File: src/rtl/synth_dac_pkg.sv
// -----------------------------------------------------------------------------
// synth_dac_pkg
// Shared types and constants for the DAC output path (dac_spi_tx and its
// sub-modules): FSM state encoding, MCP4921-style frame layout constants,
// the dither LFSR seed and small helper functions.
// -----------------------------------------------------------------------------
package synth_dac_pkg;

    typedef enum logic [2:0] {
        IDLE    = 3'd0,
        SETUP   = 3'd1,
        SHIFT   = 3'd2,
        CS_HOLD = 3'd3,
        LDAC    = 3'd4
    } state_e;

    localparam int          FRAME_BITS   = 16;
    // DAC A, unbuffered Vref, 1x gain, output active.
    localparam logic [3:0]  DAC_CFG_BITS = 4'b0011;
    localparam logic [11:0] MIDSCALE     = 12'h800;
    localparam logic [14:0] LFSR_SEED    = 15'h0001;

    // Build the 16-bit command word from a 12-bit DAC code.
    function automatic logic [FRAME_BITS-1:0] frame_word(input logic [11:0] code);
        return {DAC_CFG_BITS, code};
    endfunction

    // One step of the x^15 + x^14 + 1 Fibonacci LFSR.
    function automatic logic [14:0] lfsr_next(input logic [14:0] s);
        return {s[13:0], s[14] ^ s[13]};
    endfunction

endpackage

File: src/rtl/dac_spi_tx_chk.sv
// -----------------------------------------------------------------------------
// dac_spi_tx_chk
// Simulation checker for dac_spi_tx: a sample tick must only arrive while the
// frame FSM is idle. The frame is never restarted, so a tick elsewhere means
// SAMPLE_PERIOD is too short for the configured CLK_DIV.
// Ports:
//   clk, rst - clock and synchronous reset of the checked block
//   tick     - sample tick
//   in_idle  - FSM is in IDLE
// -----------------------------------------------------------------------------
module dac_spi_tx_chk (
    input logic clk,
    input logic rst,
    input logic tick,
    input logic in_idle
);

    a_tick_in_idle: assert property (@(posedge clk) disable iff (rst) tick |-> in_idle)
        else $error("dac_spi_tx: sample tick while a frame is in progress");

endmodule

File: src/rtl/dac_spi_tx_tick_gen.sv
// -----------------------------------------------------------------------------
// tick_gen
// Modulo-PERIOD free-running counter producing a one-cycle tick when the
// count reaches PERIOD-1. Synchronous active-high reset clears the count.
// Ports:
//   clk    - system clock
//   rst    - synchronous active-high reset (count -> 0)
//   tick_o - high for one cycle every PERIOD cycles
// -----------------------------------------------------------------------------
module tick_gen #(
    parameter int PERIOD = 250
) (
    input  logic clk,
    input  logic rst,
    output logic tick_o
);

    localparam int         W    = (PERIOD > 1) ? $clog2(PERIOD) : 1;
    localparam logic [W-1:0] LAST = W'(PERIOD - 1);

    logic [W-1:0] count_q;
    logic [W-1:0] count_d;

    // Next count: wrap to zero after the last value.
    always_comb begin
        count_d = count_q;
        if (count_q == LAST) begin
            count_d = '0;
        end else begin
            count_d = count_q + W'(1);
        end
    end

    // Count register.
    always_ff @(posedge clk) begin
        if (rst) begin
            count_q <= '0;
        end else begin
            count_q <= count_d;
        end
    end

    assign tick_o = (count_q == LAST);

endmodule

File: src/rtl/dac_spi_tx.sv
// -----------------------------------------------------------------------------
// dac_spi_tx
// Output end of the synth sample path. Buffers one 11-bit sample behind a
// valid/ready handshake and, on every sample tick, shifts a 16-bit
// MCP4921-style command frame (MSB first, SPI mode 0) followed by an LDAC
// pulse so the analog output updates on a fixed sample grid.
// Optional feature: define DAC_LFSR_DITHER_EN to drive the code LSB from a
// 15-bit LFSR (advanced once per tick); otherwise the LSB is always 0.
// Ports:
//   clk, rst      - clock, synchronous active-high reset
//   sample        - unsigned 11-bit channel sample
//   sample_valid  - sample is valid this cycle
//   sample_ready  - one-entry buffer is empty
//   dac_csn       - SPI chip select, active low
//   dac_sclk      - SPI clock, idles low
//   dac_mosi      - SPI data, MSB first
//   dac_ldacn     - DAC latch strobe, active low
//   underrun      - one-cycle pulse: tick found the buffer empty
// -----------------------------------------------------------------------------
module dac_spi_tx
    import synth_dac_pkg::*;
#(
    parameter int CLK_DIV       = 4,
    parameter int SAMPLE_PERIOD = 250
) (
    input  logic        clk,
    input  logic        rst,
    input  logic [10:0] sample,
    input  logic        sample_valid,
    output logic        sample_ready,
    output logic        dac_csn,
    output logic        dac_sclk,
    output logic        dac_mosi,
    output logic        dac_ldacn,
    output logic        underrun
);

    generate
        if (CLK_DIV < 1) begin : g_bad_clk_div
            $error("dac_spi_tx: CLK_DIV must be >= 1");
        end
        if (SAMPLE_PERIOD < 36 * CLK_DIV) begin : g_bad_sample_period
            $error("dac_spi_tx: SAMPLE_PERIOD must be >= 36*CLK_DIV");
        end
    endgenerate

    localparam logic [3:0] LAST_BIT = 4'(FRAME_BITS - 1);

    state_e                  state_q, state_d;
    logic                    tick_s, half_tick_s, div_rst_s, code_lsb_s;
    logic                    load_s, consume_s;
    logic                    buf_full_q, buf_full_d;
    logic [10:0]             buf_data_q, buf_data_d;
    logic                    ready_q, ready_d;
    logic [11:0]             last_code_q, last_code_d;
    logic [FRAME_BITS-1:0]   shift_q, shift_d, frame_s;
    logic [3:0]              bit_cnt_q, bit_cnt_d;
    logic                    csn_q, csn_d, sclk_q, sclk_d, mosi_q, mosi_d;
    logic                    ldacn_q, ldacn_d, underrun_q, underrun_d;

    tick_gen #(.PERIOD(SAMPLE_PERIOD)) u_sample_tick (
        .clk    (clk),
        .rst    (rst),
        .tick_o (tick_s)
    );

    // Half-period divider is held in reset while idle so every frame starts
    // with a fresh CLK_DIV-cycle phase.
    assign div_rst_s = rst || (state_q == IDLE);

    tick_gen #(.PERIOD(CLK_DIV)) u_half_tick (
        .clk    (clk),
        .rst    (div_rst_s),
        .tick_o (half_tick_s)
    );

`ifdef DAC_LFSR_DITHER_EN
    logic [14:0] lfsr_q, lfsr_d;

    // Dither LFSR advances once per sample tick.
    always_comb begin
        lfsr_d = lfsr_q;
        if (tick_s) begin
            lfsr_d = lfsr_next(lfsr_q);
        end else begin
            lfsr_d = lfsr_q;
        end
    end

    // Dither LFSR register.
    always_ff @(posedge clk) begin
        if (rst) begin
            lfsr_q <= LFSR_SEED;
        end else begin
            lfsr_q <= lfsr_d;
        end
    end

    assign code_lsb_s = lfsr_q[0];
`else
    assign code_lsb_s = 1'b0;
`endif

    // ready mirrors "buffer empty", so load and consume never coincide.
    assign load_s    = sample_valid && ready_q;
    assign consume_s = tick_s && buf_full_q;

    // Buffer, code and underrun next-state.
    always_comb begin
        buf_full_d  = buf_full_q;
        buf_data_d  = buf_data_q;
        last_code_d = last_code_q;
        if (load_s) begin
            buf_full_d = 1'b1;
            buf_data_d = sample;
        end else if (consume_s) begin
            buf_full_d = 1'b0;
        end else begin
            buf_full_d = buf_full_q;
        end
        // A repeat keeps the previous code but still takes a fresh LSB.
        if (consume_s) begin
            last_code_d = {buf_data_q, code_lsb_s};
        end else if (tick_s) begin
            last_code_d = {last_code_q[11:1], code_lsb_s};
        end else begin
            last_code_d = last_code_q;
        end
        ready_d    = ~buf_full_d;
        underrun_d = tick_s && !buf_full_q;
    end

    assign frame_s = frame_word(last_code_d);

    // State and datapath registers.
    always_ff @(posedge clk) begin
        if (rst) begin
            state_q     <= IDLE;
            buf_full_q  <= 1'b0;
            buf_data_q  <= 11'd0;
            ready_q     <= 1'b1;
            last_code_q <= MIDSCALE;
            shift_q     <= '0;
            bit_cnt_q   <= 4'd0;
            csn_q       <= 1'b1;
            sclk_q      <= 1'b0;
            mosi_q      <= 1'b0;
            ldacn_q     <= 1'b1;
            underrun_q  <= 1'b0;
        end else begin
            state_q     <= state_d;
            buf_full_q  <= buf_full_d;
            buf_data_q  <= buf_data_d;
            ready_q     <= ready_d;
            last_code_q <= last_code_d;
            shift_q     <= shift_d;
            bit_cnt_q   <= bit_cnt_d;
            csn_q       <= csn_d;
            sclk_q      <= sclk_d;
            mosi_q      <= mosi_d;
            ldacn_q     <= ldacn_d;
            underrun_q  <= underrun_d;
        end
    end

    // Frame FSM next state.
    always_comb begin
        state_d = state_q;
        case (state_q)
            IDLE:    if (tick_s) state_d = SETUP; else state_d = IDLE;
            SETUP:   if (half_tick_s) state_d = SHIFT; else state_d = SETUP;
            SHIFT:   if (half_tick_s && sclk_q && (bit_cnt_q == LAST_BIT)) state_d = CS_HOLD;
                     else state_d = SHIFT;
            CS_HOLD: if (half_tick_s) state_d = LDAC; else state_d = CS_HOLD;
            LDAC:    if (half_tick_s) state_d = IDLE; else state_d = LDAC;
            default: state_d = IDLE;
        endcase
    end

    // Frame FSM outputs. Each SCLK period starts with its low half, so the
    // first rising edge comes 2*CLK_DIV cycles after chip select falls.
    always_comb begin
        csn_d     = csn_q;
        sclk_d    = sclk_q;
        mosi_d    = mosi_q;
        ldacn_d   = ldacn_q;
        shift_d   = shift_q;
        bit_cnt_d = bit_cnt_q;
        case (state_q)
            IDLE: begin
                if (tick_s) begin
                    shift_d   = frame_s;
                    mosi_d    = frame_s[FRAME_BITS-1];
                    csn_d     = 1'b0;
                    sclk_d    = 1'b0;
                    bit_cnt_d = 4'd0;
                end else begin
                    csn_d = 1'b1;
                end
            end
            SETUP: sclk_d = 1'b0;
            SHIFT: begin
                if (half_tick_s) begin
                    sclk_d = ~sclk_q;
                    // Falling edge: advance data, or end the frame after bit 0.
                    if (sclk_q && (bit_cnt_q == LAST_BIT)) begin
                        csn_d = 1'b1;
                    end else if (sclk_q) begin
                        shift_d   = {shift_q[FRAME_BITS-2:0], 1'b0};
                        mosi_d    = shift_q[FRAME_BITS-2];
                        bit_cnt_d = bit_cnt_q + 4'd1;
                    end else begin
                        bit_cnt_d = bit_cnt_q;
                    end
                end else begin
                    sclk_d = sclk_q;
                end
            end
            CS_HOLD: if (half_tick_s) ldacn_d = 1'b0; else ldacn_d = ldacn_q;
            LDAC:    if (half_tick_s) ldacn_d = 1'b1; else ldacn_d = ldacn_q;
            default: begin
                csn_d   = 1'b1;
                sclk_d  = 1'b0;
                ldacn_d = 1'b1;
            end
        endcase
    end

    dac_spi_tx_chk u_chk (
        .clk     (clk),
        .rst     (rst),
        .tick    (tick_s),
        .in_idle (state_q == IDLE)
    );

    assign sample_ready = ready_q;
    assign dac_csn      = csn_q;
    assign dac_sclk     = sclk_q;
    assign dac_mosi     = mosi_q;
    assign dac_ldacn    = ldacn_q;
    assign underrun     = underrun_q;

endmodule
File: config.mk
export PLATFORM = asap7
export DESIGN_NAME = dac_spi_tx
export DESIGN_NICKNAME = d
export VERILOG_FILES = /design/src/rtl/synth_dac_pkg.sv /design/src/rtl/dac_spi_tx_chk.sv /design/src/rtl/dac_spi_tx_tick_gen.sv /design/src/rtl/dac_spi_tx.sv
export SDC_FILE = /design/constraint.sdc
export NUM_CORES = 1
export LEC_CHECK = 0
export CORE_MARGIN = 0.5
export CORE_UTILIZATION = 30
export CORNER = BC
export CTS_BUF_LIST = BUFx16f_ASAP7_75t_R
export CTS_CLUSTER_SIZE = 12
export DETAILED_ROUTE_END_ITERATION = 10
export DONT_BUFFER_PORTS = 1
export GPL_ROUTABILITY_DRIVEN = 0
export PLACE_DENSITY = 0.51
export SYNTH_ARGS = -nofsm -noshare
export SYNTH_HDL_FRONTEND = slang
export SYNTH_SLANG_ARGS = --single-unit
File: constraint.sdc
# times in ps, capacitances in fF
create_clock -name clk -period 460 [get_ports clk]
set_input_delay 115 -clock clk [delete_from_list [all_inputs] [get_ports clk]]
set_output_delay 115 -clock clk [all_outputs]
set_load 2 [all_outputs]
==> metrics.txt, run 1 <==
status=finished, final reports clean; Synth cell types=33; setup_tns=0 ps; CP arrival=338 ps; CTS tree=built; starting density of the core=30.7%; post-synthesis sequential area ratio=42.4%; RSZ-0062 raised after global routing=false; clock slew at reported path FFs=9 ps; Slew Limit Fails=0; CP startpoint kind=flip-flop; largest area contributor in the netlist=DFFHQNx1; CP required=485 ps; clock root cell=BUFx16f; port bufs=0; Critical Path End Type=flip-flop; GRT Residual Overflow=0; clk buf depth=2; I/O pins=20; hpwl dp=510 um; number of synthesized register bits=61; P per Cell Area=12300 nW/um^2; All-Layer GR Usage=6.05%; CP Class=flip-flop to flip-flop; drt pass-1 iters=3; DR iter-0 viols=44; number of global-route vias before repair=2381; Setup Fix Bufs, Post-CTS=0; die area=164 um^2; Max Cap Violations=0; Finished Layout Cells=376; dpl cells=360; synth top area cells=DFFHQNx1 42%, OA211x2 7.0%, AOI211x1 5.4%, NAND2x1 5.0%, AND2x2 2.9%; pre-CTS worst setup slack=147 ps; min cycle time layout=313 ps; first-pass GRT wire length=1.22 mm; worst-path fanout max=15; Avg Vias per Cell=6.81; Worst-Skew Late Latency=38 ps; Core Rows=43; Worst Tran Pin Value=155 ps; Die Wd=12.8 um; nets@finish=299; post-synthesis net count=310; CTS buffer count=9; Slew HR=51.7%; final worst slack=147 ps; endpoints failing setup=0; via total after detailed routing=2562; H-tree Lvls=3; largest net degree at the start of global routing=35; DRC=0; Mean Syn Cell Area=0.142 um^2; skew final=4.09 ps; fraction of layout cells with a size suffix above 1=27.6%; Post-synth top flop=DFFHQNx1; area delta synth->final=11.8%; Mapped Area=41.9 um^2; Core Footprint=137 um^2; clock tree sinks=61; Async S/R FF share, synth=0%; period utilization=68.1%; Leakage Power=28.7 nW; Avg WL per Cell=2.03 um; Final Hold Viols=0; Routed WL=762 um; yosys warns=1; Inserted Diodes=0; post-route ant nets=0; Synth Instances=296; Tightest Hold Check Type=flip-flop to flip-flop; peak supply drop=3.19 mV; Hold-fix buffers, CTS=0; post-synth top area share=42.4%; total power=577 uW; Resized Gates After CTS=0; final core occ=34.3%; Filler cells=608; Fmax=3.19 GHz; Die H=12.8 um
[worst max-delay path: stages, from the launching register on]
cell      delay (ps)
DFFHQNx1          50
INVx1             32
AND3x1            59
AOI221x1          67
NAND2x1           57
OA211x2           32
[area by class of cell]
class | count | area, um^2 | area share (%)
inverters | 21 | 0.919 | 1.96
multi-input cells | 192 | 21.2 | 45.3
well taps | 86 | 2.51 | 5.35
flip-flops and latches | 61 | 17.8 | 38.0
clock inverters | 4 | 0.554 | 1.18
clock buffers | 12 | 3.85 | 8.21
[placed cells by master, fill, tap and decap left out, types with 8 or more instances in the layout]
cell type	count
NOR2x1	8
AOI211x1	13
AND2x2	14
OA211x2	25
OAI21x1	10
AO21x1	13
AND3x1	14
OR2x2	9
OR3x1	13
DFFHQNx1	61
AOI21x1	8
BUFx16f	12
NAND2x1	24
INVx1	21
[synth_stat cells (all sizes together) (3+ instances only)]
master / instances
OA21: 5
AO21: 13
NOR3: 4
BUF: 22
DFFHQN: 61
OA211: 25
OR2: 9
OR3: 13
AOI211: 13
AOI21: 8
AO33: 5
AND3: 14
INV: 21
NOR2: 8
OAI21: 10
AND2: 14
OR4: 3
OAI22: 5
NAND2: 24
[flip-flops by register name, indices dropped and copies added, names as in the netlist]
signal,cells
bit_cnt_q,4
buf_data_q,11
buf_full_q,1
dac_csn,1
dac_ldacn,1
dac_mosi,1
dac_sclk,1
last_code_q,11
sample_ready,1
shift_q,15
state_q,3
u_half_tick.count_q,2
u_sample_tick.count_q,8
underrun,1
[routing by layer]
metal,global-route usage [%],vias up,wire [um]
M2,14.6,1405,353
M3,11.0,101,351
M4,2.30,14,43
M1,-,1042,-
M6,0,0,0
M7,0,-,0
M5,1.79,0,14
[through the flow]
stage / hold slack, ps / area (um^2)
finish: 38.4 / 46.9
global route: 41.2 / 46.9
CTS: 40.0 / 46.9
floorplan: 37.7 / 41.9
detailed placement: 39.6 / 42.5
global placement: 40.3 / 42.5
[power breakdown]
group	internal, mW	switching [mW]
sequential	0.207	0.00517
clock	0.241	0.107
combinational	0.00780	0.00837
[worst paths after layout]
path                                 start          to  slack (ps)  cells after the start
worst min register to register  buf_full_q    underrun          38                      1
worst max register to register  state_q[1]  shift_q[6]         147                      5
worst min-delay path            buf_full_q    underrun          38                      1
worst max-delay path            state_q[1]  shift_q[6]         147                      5
[cell families after synthesis]
group	after synthesis	synth area share (%)
AO/OA/AOI/OAI	94	28.3
AND/OR/NAND/NOR	94	20.8
flip-flops	61	42.4
buffers and inverters	43	6.92
XOR/XNOR	4	1.53
(Power assumes the default switching activity.)
==> inputs of run 2 (changes only) <==
--- a/config.mk
+++ b/config.mk
@@ -13,7 +13,7 @@
 export DETAILED_ROUTE_END_ITERATION = 10
 export DONT_BUFFER_PORTS = 1
 export GPL_ROUTABILITY_DRIVEN = 0
-export PLACE_DENSITY = 0.51
+export PLACE_DENSITY = 0.53
 export SYNTH_ARGS = -nofsm -noshare
 export SYNTH_HDL_FRONTEND = slang
 export SYNTH_SLANG_ARGS = --single-unit
==> constraint.sdc (replaced) <==
# times in ps, capacitances in fF
create_clock -name clk -period 271 [get_ports clk]
set_input_delay 67.75 -clock clk [delete_from_list [all_inputs] [get_ports clk]]
set_output_delay 67.75 -clock clk [all_outputs]
set_load 2 [all_outputs]
==> run 2 against run 1 <==
  * Worst hold slack lost 12 ps
  * Setup slack lost 110 ps
  * Non-clock buffer count grew 10
  * Largest cell class unchanged
  * Core utilization grew 0.43 points
  * Cell count grew 2.7%
  * Critical path type unchanged
  * Clock-buffer cell count shrank 2
  * Sequential cell count is the same
==> metrics.txt, run 2 (same netlist as run 1, synthesis figures left out) <==
clock root cell=BUFx16f; CTS buffer count=9 (unchanged); Die Wd=12.8 um (unchanged); CP Class=flip-flop to flip-flop; Critical Path End Type=flip-flop; CP required=296 ps (-189 ps); depth of the worst register-to-register path=6 (+1); hpwl dp=533 um (+4.6%); Slew Limit Fails=0 (unchanged); Leakage Power=29.5 nW (+3.0%); Core Footprint=137 um^2 (unchanged); M2 wire length=341 um (-3.4%); clock tree sinks=61 (unchanged); critical path cell sequence=OR4x1 -> OR3x1 -> AOI221x1 -> BUFx3 -> AND3x1 -> AO32x1; DRC=0 (unchanged); nets@finish=309 (+3.3%); Worst Tran Pin Value=126 ps (-28.8 ps); Hold-fix buffers, CTS=0 (unchanged); All-Layer GR Usage=6.27% (+0.22 points); H-tree Lvls=3 (unchanged); critical path's slowest cell=DFFHQNx1; CTS tree=built; CP top delay family=simple AND/OR/NAND/NOR gates; Final Hold Viols=0 (unchanged); Inserted Diodes=0 (unchanged); port bufs=0 (unchanged); starting density of the core=30.7% (unchanged); most common cell after layout, fill and taps aside=DFFHQNx1; Avg Vias per Cell=6.83 (+0.22%); Resized Gates After CTS=0 (unchanged); commonest non-fill, non-tap cells in the layout=61 x DFFHQNx1, 25 x OA211x2, 24 x NAND2x1, 21 x INVx1; Largest regs=shift_q (15), buf_data_q (11), last_code_q (11); die area=164 um^2 (unchanged); M3 wire len=350 um (-0.28%); peak supply drop=4.48 mV (+40%); P per Cell Area=19700 nW/um^2 (+60%); HP Start=rst; clock slew at reported path FFs=9 ps (about the same); CP startpoint kind=flip-flop; Largest register FFs=15 (unchanged); end of the worst hold path=state_q[2]; via total after detailed routing=2636 (+2.9%); min cycle time layout=235 ps (-78.3 ps); total power=934 uW (+62%); CP peak stage delay=44 ps (-23 ps); first-pass GRT wire length=1.27 mm (+4.0%); RSZ-0062 raised after global routing=false; setup_tns=0 ps (unchanged); dpl cells=370 (+2.8%); FF-to-FF setup slack=36 ps (-111 ps); Reg-to-Reg End=dac_mosi; status=finished, final reports clean; clk buf depth=2 (unchanged); I/O pins=20 (unchanged); Detail Route M4 WL=64 um (+49%); CP bufs+invs=1 (unchanged); drt pass-1 iters=4 (+1); GRT Residual Overflow=0 (unchanged); period utilization=86.7% (+19 points); CP arrival=260 ps (-78 ps); highest metal used=M5; Finished Layout Cells=386 (+2.7%); endpoints failing setup=0 (unchanged); Avg WL per Cell=2.01 um (-0.93%); Max Cap Violations=0 (unchanged); fraction of layout cells with a size suffix above 1=30.0% (+2.4 points); Core Rows=43 (unchanged); Die H=12.8 um (unchanged); Slew HR=60.6% (+9.0 points); area delta synth->final=13.1%; largest net degree at the start of global routing=25 (-29%); post-route ant nets=0 (unchanged); worst-path fanout max=8 (-7); Fmax=4.25 GHz (+33%); Routed WL=775 um (+1.7%); DR iter-0 viols=88 (+100%); Setup Fix Bufs, Post-CTS=0 (unchanged); hold path depth=1 (unchanged); Top reg by flops=shift_q; Worst-Skew Late Latency=39 ps (about the same); number of global-route vias before repair=2469 (+3.7%); Tightest Hold Check Type=primary input to flip-flop; Filler cells=628 (+3.3%); skew final=5.06 ps (+0.962 ps); Worst R2R Start=u_sample_tick.count_q[5]
[run 2: area by class of cell]
class	count	area (um^2)	area share [%]
multi-input combinational	192	21.2	44.8
clock buffer	10	3.21	6.76
tap	86	2.51	5.29
inverter	21	0.919	1.94
sequential	61	17.8	37.5
timing repair buffer	10	0.933	1.97
clock inverter	6	0.846	1.78
[run 2: worst max path at each step]
stage	depth (start not counted)	startpoint	slack (ps)	to
after floorplan	8	u_sample_tick.count_q[0]	54	shift_q[4]
after global placement	6	u_sample_tick.count_q[5]	41	dac_mosi
after detailed placement	6	u_sample_tick.count_q[5]	37	dac_mosi
after CTS	6	u_sample_tick.count_q[5]	38	dac_mosi
after global routing	4	state_q[0]	29	shift_q[6]
final	6	u_sample_tick.count_q[5]	36	dac_mosi
[run 2: per-stage QoR]
| step | instance area [um^2] | util, % | hold slack (ps) | setup slack, ps |
|---|---|---|---|---|
| 2_1_floorplan | 41.9 | - | 37.7 | 54.0 |
| 3_3_place_gp | 43.4 | 31.7 | 40.3 | 40.6 |
| 3_5_place_dp | 43.4 | 31.7 | 39.8 | 37.0 |
| 4_1_cts | 47.4 | 34.7 | 24.2 | 38.3 |
| 5_1_grt | 47.4 | 34.7 | 24.6 | 28.7 |
| 6_report | 47.4 | 34.7 | 26.2 | 36.0 |
[run 2: power breakdown]
part | switching [mW] | internal, mW
registers | 0.00814 | 0.351
clock network | 0.193 | 0.352
logic | 0.0152 | 0.0142
total | 0.216 | 0.718
[run 2: layer usage]
| layer | vias to the layer above | global-route usage (%) |
|---|---|---|
| M7 | - | 0 |
| M6 | 0 | 0 |
| M5 | 0 | 2.12 |
| M4 | 20 | 2.62 |
| M3 | 117 | 11.1 |
| M2 | 1437 | 15.0 |
| M1 | 1062 | - |
==> inputs of run 3 (changes only) <==
--- a/config.mk
+++ b/config.mk
@@ -6,14 +6,14 @@
 export NUM_CORES = 1
 export LEC_CHECK = 0
 export CORE_MARGIN = 0.5
-export CORE_UTILIZATION = 30
+export CORE_UTILIZATION = 56
 export CORNER = BC
 export CTS_BUF_LIST = BUFx16f_ASAP7_75t_R
 export CTS_CLUSTER_SIZE = 12
 export DETAILED_ROUTE_END_ITERATION = 10
 export DONT_BUFFER_PORTS = 1
 export GPL_ROUTABILITY_DRIVEN = 0
-export PLACE_DENSITY = 0.53
+export PLACE_DENSITY = 0.82
 export SYNTH_ARGS = -nofsm -noshare
 export SYNTH_HDL_FRONTEND = slang
 export SYNTH_SLANG_ARGS = --single-unit
==> run 3 against run 2 <==
  * Die area down 43%
  * Global-route usage up 3.7 points
  * Setup slack worse by 26 ps
  * Core utilization up 30 points
  * Critical path depth down 1
  * Via count up 1.3%
  * Sequential cell count unchanged
  * First-iteration DRC count down 28%
  * Sequential share of layout area up 0.78 points
  * Cell count down 6.7%
  * Sequential power about the same
  * Worst hold slack worse by 0.57 ps
  * Critical path type unchanged
  * Critical endpoint is now shift_q[9]
==> metrics.txt, run 3 (same netlist as run 1, synthesis figures left out) <==
worst-path fanout max=11 (+3); H-tree Lvls=3 (unchanged); critical path's slowest cell=AOI221x1; hpwl dp=475 um (-11%); CP startpoint kind=flip-flop; port bufs=0 (unchanged); Placement Cell Area=42.5 um^2 (-2.2%); clock share of power=59.0% (+0.7 points); clock slew at reported path FFs=9 ps (about the same); skew final=3.65 ps (-1.40 ps); Avg WL per Cell=1.93 um (-4.1%); die area=93.2 um^2 (-43%); CTS tree=built; clock tree sinks=61 (unchanged); Routed WL=693 um (-11%); via total after detailed routing=2669 (+1.3%); CP Class=flip-flop to flip-flop; clk buf depth=2 (unchanged); CTS buffer count=9 (unchanged); commonest non-fill, non-tap cells in the layout=61 x DFFHQNx1, 25 x OA211x2, 23 x NAND2x1, 21 x INVx1; Tightest Hold Check Type=primary input to flip-flop; critical path cell sequence=INVx1 -> AND3x1 -> AOI221x1 -> NAND2x2 -> OA211x2; period utilization=96.2% (+9.5 points); Max Cap Violations=0 (unchanged); Slew Limit Fails=0 (unchanged); Inserted Diodes=0 (unchanged); number of global-route vias before repair=2431 (-1.5%); All-Layer GR Usage=10.0% (+3.7 points); Slew HR=56.2% (-4.4 points); endpoints failing setup=0 (unchanged); CP peak stage delay=56 ps (+12 ps); clock root cell=BUFx16f; Die H=9.65 um (-25%); area delta synth->final=10.8%; largest net degree at the start of global routing=33 (+32%); Fmax=3.84 GHz (-9.9%); DRC=0 (unchanged); Critical Path End Type=flip-flop; Worst Tran Pin Value=140 ps (+14.1 ps); DR iter-0 viols=63 (-28%); fraction of layout cells with a size suffix above 1=29.9% (-0.13 points); nets@finish=307 (-0.65%); Leakage Power=29.5 nW (-0.21%); P per Cell Area=20400 nW/um^2 (+3.5%); sw frac=21.5% (-1.6 points); first-pass GRT wire length=1.14 mm (-10%); setup_tns=0 ps (unchanged); Worst-Skew Late Latency=37 ps (about the same); Avg Vias per Cell=7.41 (+8.6%); Hold-fix buffers, CTS=0 (unchanged); CP bufs+invs=1 (unchanged); final core occ=64.7% (+30 points); sw power=204 uW (-5.7%); Seq pwr share=38.0% (-0.5 points); Int Power=743 uW (+3.6%); GRT Residual Overflow=0 (unchanged); drt pass-1 iters=2 (-2); CP arrival=286 ps (+26 ps); combinational share of power=2.9% (-0.2 points); Resized Gates After CTS=0 (unchanged); Top reg by flops=shift_q; status=finished, final reports clean; Die Wd=9.65 um (-25%); Setup Fix Bufs, Post-CTS=0 (unchanged); CP top delay family=compound AO/OA/AOI/OAI gates; peak supply drop=7.38 mV (+65%); CP required=296 ps (about the same); Filler cells=345 (-45%); Core Rows=31 (-28%); starting density of the core=58.3% (+28 points); most common cell after layout, fill and taps aside=DFFHQNx1; RSZ-0062 raised after global routing=false; min cycle time layout=261 ps (+25.7 ps); I/O pins=20 (unchanged); Core Footprint=71.9 um^2 (-47%); Largest regs=shift_q (15), buf_data_q (11), last_code_q (11); post-route ant nets=0 (unchanged); cell area after layout=46.5 um^2 (-2.0%); Final Hold Viols=0 (unchanged); Largest register FFs=15 (unchanged)
==> run 3: stage by stage <==
| stage | setup slack [ps] | total power, mW | hold WS (ps) | cells |
|---|---|---|---|---|
| 2_1_floorplan | 54.0 | 0.396 | 37.7 | 296 |
| 3_3_place_gp | 8.95 | 0.396 | 40.0 | 344 |
| 3_5_place_dp | 1.88 | 0.396 | 39.7 | 344 |
| 4_1_cts | 2.39 | 0.949 | 26.7 | 360 |
| 5_1_grt | 1.63 | 0.962 | 25.2 | 360 |
| 6_report | 10.3 | 0.947 | 25.6 | 360 |
==> run 3: final timing paths <==
path         cells after the start  slack, ps        from    endpoint
max reg2reg                      5         10  state_q[1]  shift_q[9]
max                              5         10  state_q[1]  shift_q[9]
min                              1         26         rst  state_q[2]
min reg2reg                      1         39  buf_full_q    underrun
==> run 3: layer usage <==
metal | wire length (um) | up-vias | track usage (%)
M1 | - | 1058 | -
M2 | 277 | 1472 | 23.8
M3 | 340 | 121 | 19.1
M4 | 58 | 18 | 3.00
M5 | 16 | 0 | 3.16
M6 | 0 | 0 | 0
M7 | 0 | - | 0
==> run 3: power groups by stage <==
stage	clock network [mW]	logic, mW	registers [mW]
floorplan	0	0.0289	0.367
global placement	0	0.0275	0.368
detailed placement	0	0.0277	0.368
CTS	0.561	0.0278	0.361
global route	0.573	0.0294	0.360
finish	0.559	0.0279	0.360
==> run 3: area by class of cell <==
| type | instances | area [um^2] | area share [%] |
|---|---|---|---|
| Clock buffer | 11 | 3.53 | 7.59 |
| Timing Repair Buffer | 8 | 0.700 | 1.51 |
| Tap cell | 62 | 1.81 | 3.89 |
| Clock inverter | 5 | 0.437 | 0.941 |
| Inverter | 21 | 0.919 | 1.98 |
| Sequential cell | 61 | 17.8 | 38.3 |
| Multi-Input combinational cell | 192 | 21.3 | 45.8 |
==> run 3: worst reg2reg max path, delay by kind of cell, from the launching register on <==
kind	cells	stage delay (ps)
AOI/OAI and AO/OA	2	85
and+or+nand+nor	2	81
DFF	1	51
buffers and inverters	1	31
